### config.mk
export PLATFORM = asap7
export DESIGN_NAME = hazard_control
export DESIGN_NICKNAME = d
export VERILOG_FILES = /design/src/rtl/hazard_control.sv
export SDC_FILE = /design/constraint.sdc
export NUM_CORES = 1
export LEC_CHECK = 0
export BUFFER_PORTS_ARGS = -buffer_cell BUFx2_ASAP7_75t_R
export CAP_MARGIN = 25
export CORE_MARGIN = 1
export CORE_UTILIZATION = 61
export CORNER = BC
export CTS_CLUSTER_DIAMETER = 50
export DETAILED_ROUTE_END_ITERATION = 16
export PLACE_DENSITY = 0.88
export SLEW_MARGIN = 20
export SYNTH_ARGS = -nofsm -noshare
export SYNTH_HDL_FRONTEND = slang
export SYNTH_SLANG_ARGS = --single-unit
### constraint.sdc
# times in ps, capacitances in fF
create_clock -name clock -period 490 [get_ports clock]
set_clock_uncertainty 20 [all_clocks]
set_input_delay 49 -clock clock [delete_from_list [all_inputs] [get_ports clock]]
set_output_delay 49 -clock clock [all_outputs]
set_load 5 [all_outputs]
### src/rtl/hazard_control.sv
// Load-use hazard detection and stall/flush control for the ID stage of a
// 5-stage pipeline; tracks its own EX/MEM history to find in-flight loads.
module hazard_control #(
  parameter int LOAD_USE_DIST = 1,
  parameter int CNT_W         = 32
) (
  input  logic             clock,
  input  logic             reset,
  input  logic             id_valid,
  input  logic [4:0]       id_rs,
  input  logic [4:0]       id_rt,
  input  logic             id_usesRt,
  input  logic             id_memRead,
  input  logic             id_regWrite,
  input  logic [4:0]       id_dest,
  input  logic             branch_taken,
  output logic             selector,
  output logic             pcWrite,
  output logic             ifidWrite,
  output logic             ifidFlush,
  output logic             exmemFlush,
  output logic [1:0]       state,
  output logic [CNT_W-1:0] stallCount,
  output logic [CNT_W-1:0] flushCount
);

  typedef enum logic [1:0] {
    RUN   = 2'd0,
    STALL = 2'd1,
    FLUSH = 2'd2
  } decision_t;

  decision_t  decision;
  decision_t  state_reg;

  logic       ex_memRead;
  logic       ex_regWrite;
  logic [4:0] ex_dest;
  logic       mem_memRead;
  logic [4:0] mem_dest;

  logic       ex_match;
  logic       mem_match;
  logic       hazard;

  assign ex_match  = (ex_dest != 5'd0) &&
                     ((ex_dest == id_rs) || (id_usesRt && (ex_dest == id_rt)));
  assign mem_match = (mem_dest != 5'd0) &&
                     ((mem_dest == id_rs) || (id_usesRt && (mem_dest == id_rt)));

  // A load that writes no register cannot feed a dependent instruction.
  assign hazard = id_valid &&
                  ((ex_memRead && ex_regWrite && ex_match) ||
                   ((LOAD_USE_DIST == 2) && mem_memRead && mem_match));

  assign state = state_reg;

  always_comb begin
    decision   = RUN;
    selector   = 1'b1;
    pcWrite    = 1'b1;
    ifidWrite  = 1'b1;
    ifidFlush  = 1'b0;
    exmemFlush = 1'b0;
    if (branch_taken) begin
      decision   = FLUSH;
      selector   = 1'b0;
      ifidFlush  = 1'b1;
      exmemFlush = 1'b1;
    end else if (hazard) begin
      decision  = STALL;
      selector  = 1'b0;
      pcWrite   = 1'b0;
      ifidWrite = 1'b0;
    end
  end

  always_ff @(posedge clock) begin
    if (reset) begin
      ex_memRead  <= 1'b0;
      ex_regWrite <= 1'b0;
      ex_dest     <= 5'd0;
      mem_memRead <= 1'b0;
      mem_dest    <= 5'd0;
      state_reg   <= RUN;
      stallCount  <= '0;
      flushCount  <= '0;
    end else begin
      // Only an instruction actually admitted into EX becomes history.
      if ((decision == RUN) && id_valid) begin
        ex_memRead  <= id_memRead;
        ex_regWrite <= id_regWrite;
        ex_dest     <= id_dest;
      end else begin
        ex_memRead  <= 1'b0;
        ex_regWrite <= 1'b0;
        ex_dest     <= 5'd0;
      end

      if (decision == FLUSH) begin
        mem_memRead <= 1'b0;
        mem_dest    <= 5'd0;
      end else begin
        mem_memRead <= ex_memRead;
        mem_dest    <= ex_dest;
      end

      state_reg <= decision;
      if (decision == STALL) stallCount <= stallCount + CNT_W'(1);
      if (decision == FLUSH) flushCount <= flushCount + CNT_W'(1);
    end
  end

endmodule

==> results_dict.tcl, run 1 <==
set metrics [dict create \
    timing.rr.start "ex_dest[2]" \
    cp_data_arrival_time_ps 262 \
    max-vdd-ir-drop_v 0.00474 \
    start_util 0.626 \
    hold_viol 0 \
    yosysTopAreaCell "DFFHQNx1" \
    status "finished clean" \
    antenna_cells 0 \
    crit_type "reg -> out" \
    fin_util 0.739 \
    path_clk_slew_ps 31 \
    max_clock_freq_mhz 3020 \
    m2_usage 0.201 \
    area_growth_pct 18.1 \
    numClockSinks 73 \
    finalCritPeriodShare 0.675 \
    use_m3 0.230 \
    avgSynthCellArea_um2 0.125 \
    yosysUniqueCellTypes 28 \
    crit_path_max_fanout 13 \
    hold_ws_ps 9.97 \
    yosys_warnings 1 \
    port_buffers 92 \
    worstSetupStartpoint "ex_dest[4]" \
    max_cap_violations 0 \
    worst_setup_path_end_kind "primary output" \
    hp-start "id_dest[2]" \
    pin_count 93 \
    m4_usage 0.0359 \
    top_regs "flushCount (32), stallCount (32), ex_dest (5)" \
    finalNetCount 594 \
    die_width_um 11.9 \
    first_global_vias 4540 \
    cts_buffer_depth 2 \
    hp-class "in -> reg" \
    wl_per_cell_um 1.82 \
    power_density_nw_per_um2 6650 \
    fin_setup_tns_ps 0 \
    combPwrFrac 0.068 \
    gp_congestion 0.576 \
    rows 36 \
    mostFrequentLayoutCells "116 x BUFx2, 76 x INVx1, 73 x DFFHQNx1, 45 x OR3x1, 34 x OR4x1" \
    layout_commonest_cell "BUFx2" \
    drive_above_1_share 0.354 \
    p_leak_uw 0.0435 \
    ys_seq_area_frac 0.356 \
    finalPower_uw 469 \
    dieArea_um2 142 \
    synth-seq-cells 73 \
    first_pass_iters 4 \
    fp.dieH_um 11.9 \
    drt_wl_total_um 1180 \
    netSwitchingPower_uw 113 \
    pwr-share-seq 0.483 \
    grt.total_usage 0.103 \
    start_kind "register" \
    drc 0 \
    dp_hpwl_um 872 \
    cts_root_buf "BUFx2" \
    top_usage_layer "M3" \
    ctsResizeCount 0 \
    grt_pass1_wl_um 1920 \
    htree_levels 3 \
    cts_buffers 9 \
    clk_latency_ps 49 \
    core_um2 95.5 \
    cts_tree "built" \
    p_int_uw 356 \
    grt_max_degree 42 \
    syn_nets 501 \
    detail-route-antenna-nets 0 \
    async_flop_share 0 \
    synthesis.area_um2 59.8 \
    finalSetupViolCount 0 \
    netlist_instances 479 \
    synth_top_area_share 0.356 \
    tightest_slew_ps 165 \
    ys.flop_type "DFFHQNx1" \
    num_vias 4714 \
    rsz0062_at_grt "no" \
    layout_min_cycle_time_ps 331 \
    slew_violations 0 \
    swShare 0.240 \
    synth.area.top_cells "DFFHQNx1 36%, OR3x1 6.6%, OR4x1 5.8%" \
    worstPathRequired_ps 421 \
    pwr-share-clk 0.449 \
    dr.first_iter.drc_count 82 \
    slew_headroom 0.483 \
    grt-ovfl-total 0 \
    via_per_inst 7.26 \
]
## stage by stage
step / std cells / area (um2) / setup slack (ps)
2_1_floorplan: 479 / 59.8 / 239
4_1_cts: 648 / 70.5 / 163
5_1_grt: 649 / 70.6 / 155
6_report: 649 / 70.6 / 159
3_5_place_dp: 618 / 66.7 / 188
3_3_place_gp: 618 / 66.7 / 192
## Yosys cell counts, types with 7 or more instances
| cell | n |
|---|---|
| OR5x1 | 17 |
| OR4x1 | 34 |
| AND3x1 | 29 |
| DFFHQNx1 | 73 |
| NOR2x1 | 15 |
| XOR2x2 | 7 |
| OR3x1 | 45 |
| OR2x2 | 18 |
| AND2x2 | 13 |
| BUFx2 | 22 |
| OA21x2 | 16 |
| INVx1 | 76 |
| NAND2x1 | 7 |
| AO21x1 | 8 |
| AOI21x1 | 18 |
| XNOR2x2 | 14 |
| OAI21x1 | 27 |
## power by group through the flow
stage / registers [uW] / logic [uW] / clock network (uW)
2_1_floorplan: 235 / 23.0 / 0
3_3_place_gp: 235 / 29.0 / 0
3_5_place_dp: 235 / 29.3 / 0
4_1_cts: 226 / 31.8 / 210
5_1_grt: 227 / 33.2 / 217
6_report: 227 / 32.1 / 211
## cell type report
type	count	area [um2]
Tap cell	72	2.10
Clock buffer	13	2.08
Timing Repair Buffer	109	7.98
Clock inverter	3	0.744
Multi-Input combinational cell	303	33.1
Sequential cell	73	21.3
Inverter	76	3.32
Fill cell	478	24.9
## layer usage
layer  routed length, um  part of all wire  up-vias
M1                     -                 -     1857
M2                   390              0.33     2516
M3                   618              0.52      274
M4                   118              0.10       67
M5                    53             0.045        0
M6                     0                 0        0
M7                     0                 0        -
## worst max-delay path, stage by stage, from the launching register on
cell	delay [ps]
DFFHQNx1	58
XNOR2x2	31
OR5x1	30
OA31x2	34
OA21x2	30
BUFx2	23
## kinds of logic after synthesis
kind of cell | synth area share
simple gates | 0.315
buf+inv | 0.0907
compound gates | 0.182
flops | 0.356
xor+xnor | 0.0563
## timing repair
item | 4_1_cts | 5_1_grt
endpoints found under the hold margin | 7 | 1
setup buffers | 0 | 0
hold buffers | 14 | 1
## worst paths after layout
| path | endpoint | slack, ps | depth (start not counted) |
|---|---|---|---|
| worst min-delay path | ex_dest[2] | 10 | 4 |
| worst max register to register | stallCount[27] | 177 | 5 |
| worst min register to register | stallCount[9] | 23 | 1 |
| worst max-delay path | selector | 159 | 5 |
No activity file was read; power rests on OpenSTA's default activity.
==> run 2, diff against run 1 <==
--- a/config.mk
+++ b/config.mk
@@ -8,11 +8,11 @@
 export BUFFER_PORTS_ARGS = -buffer_cell BUFx2_ASAP7_75t_R
 export CAP_MARGIN = 25
 export CORE_MARGIN = 1
-export CORE_UTILIZATION = 61
+export CORE_UTILIZATION = 56
 export CORNER = BC
 export CTS_CLUSTER_DIAMETER = 50
 export DETAILED_ROUTE_END_ITERATION = 16
-export PLACE_DENSITY = 0.88
+export PLACE_DENSITY = 0.82
 export SLEW_MARGIN = 20
 export SYNTH_ARGS = -nofsm -noshare
 export SYNTH_HDL_FRONTEND = slang
==> constraint.sdc (replaced) <==
# times in ps, capacitances in fF
create_clock -name clock -period 305 [get_ports clock]
set_clock_uncertainty 20 [all_clocks]
set_input_delay 30.5 -clock clock [delete_from_list [all_inputs] [get_ports clock]]
set_output_delay 30.5 -clock clock [all_outputs]
set_load 5 [all_outputs]
==> results_dict.tcl, run 2 (same netlist as run 1, synthesis figures left out) <==
set metrics [dict create \
    status "finished clean" \
    r2r_setup_slack_ps 41 \
    fin_util 0.692 \
    pin_count 93 \
    area_growth_pct 18.6 \
    rsz0062_at_grt "no" \
    antenna_cells 0 \
    die_width_um 12.3 \
    wl_per_cell_um 1.83 \
    timing.rr.start "ex_dest[3]" \
    dieArea_um2 152 \
    max_clock_freq_mhz 3470 \
    crit_type "reg -> out" \
    fin_setup_tns_ps 0 \
    first_pass_iters 3 \
    first_global_vias 4588 \
    gp_congestion 0.563 \
    drt_wl_total_um 1220 \
    dr.first_iter.drc_count 111 \
    wl_m2_um 436 \
    clk_latency_ps 47 \
    worstPathRequired_ps 255 \
    p_leak_uw 0.0446 \
    tightest_slew_ps 81.5 \
    cts_root_buf "BUFx2" \
    start_kind "register" \
    cp_data_arrival_time_ps 238 \
    hold-path-cell-count 3 \
    via_per_inst 7.10 \
    hold_viol 0 \
    cts_tree "built" \
    finalCritPeriodShare 0.946 \
    regArea_um2 21.3 \
    rows 37 \
    route.m3.wl_um 604 \
    max_cap_violations 0 \
    m4_length_um 125 \
    mostFrequentLayoutCells "125 x BUFx2, 76 x INVx1, 71 x DFFHQNx1, 45 x OR3x1, 34 x OR4x1" \
    num_vias 4749 \
    crit_path_max_fanout 8 \
    grt.total_usage 0.0992 \
    slew_headroom 0.745 \
    cts_buffers 9 \
    power_density_nw_per_um2 9240 \
    hp-start "reset" \
    numClockSinks 73 \
    htree_levels 3 \
    grt-ovfl-total 0 \
    fp.dieH_um 12.3 \
    start_util 0.583 \
    worst_r2r_path_depth 6 \
    core_um2 102 \
    finalSetupViolCount 0 \
    max-vdd-ir-drop_v 0.00314 \
    fill_cells 550 \
    layout_commonest_cell "BUFx2" \
    hp-class "in -> reg" \
    dp_hpwl_um 897 \
    port_buffers 92 \
    cts_buffer_depth 2 \
    path_clk_slew_ps 27 \
    grt_max_degree 35 \
    finalNetCount 612 \
    drc 0 \
    top_regs "flushCount (32), stallCount (32), ex_dest (5)" \
    drive_above_1_share 0.376 \
    timing.rr.end "stallCount[27]" \
    worst_setup_path_end_kind "primary output" \
    layout_min_cycle_time_ps 288 \
    holdPathEnd "stallCount[11]" \
    slew_violations 0 \
    grt_pass1_wl_um 2010 \
    multi_input_comb_area_um2 33.1 \
    detail-route-antenna-nets 0 \
]
## run 2: changes by cell type in the layout (fill, tap and decap cells not counted)
cell and delta:
DFFHQNx2 +2, BUFx6f +1, DFFHQNx1 -2, CKINVDCx5p33 -2
BUFx2 +9, BUFx3 +9, BUFx12 +2, BUFx24 -3
INVx3 +2
## run 2: final cells by class
cell class              instances  share of cell area
multi-input cells             303               0.466
flip-flops and latches         73               0.301
repair buffers                127               0.134
inverters                      76              0.0469
well taps                      74              0.0304
clock buffers                  13              0.0185
clock inverters                 3             0.00349
## run 2: worst max-delay path, stage by stage, from the launching register on
cell and delay [ps]:
DFFHQNx2 54, XNOR2x2 28, OR5x1 30, OA31x2 25
OA21x2 26, BUFx2 24
## run 2: repair_timing
action                                 in CTS  in global routing
setup endpoints to repair                   1                  1
setup buffers                               0                  5
hold buffers                               23                  0
endpoints found under the hold margin       9                  0
resized for setup                           2                  0
cloned                                      0                  0
## run 2: how the worst max path moves through the flow
stage,start,to,slack (ps),cells after the start
6_report,ex_dest[4],selector,17,5
5_1_grt,ex_dest[4],selector,9,5
4_1_cts,ex_dest[0],selector,4,5
3_5_place_dp,ex_dest[2],stallCount[18],46,6
3_3_place_gp,ex_dest[2],stallCount[18],49,6
2_1_floorplan,stallCount[1],stallCount[18],67,6
## run 2: through the flow
step	total power, uW	hold slack (ps)	cells	instance area, um2	setup slack (ps)
after detailed placement	427	22.0	625	67.2	46.0
final	655	2.66	669	70.9	16.6
after CTS	655	0.793	664	70.5	3.94
after floorplan	415	9.96	479	59.8	66.7
after global placement	426	20.8	625	67.2	48.5
after global routing	671	0.0649	669	70.9	8.98
## run 2: per-layer routing
layer,global-route usage,vias up,share of wire
M6,0,0,0
M3,0.204,266,0.49
M5,0.0372,0,0.047
M7,0,-,0
M2,0.208,2522,0.36
M4,0.0346,68,0.10
M1,-,1893,-
## run 2: power by group
part	leakage (uW)	switching, uW	internal [uW]
clock	0.00116	134	102
sequential	0.0121	2.66	361
combinational	0.0313	29.0	26.4
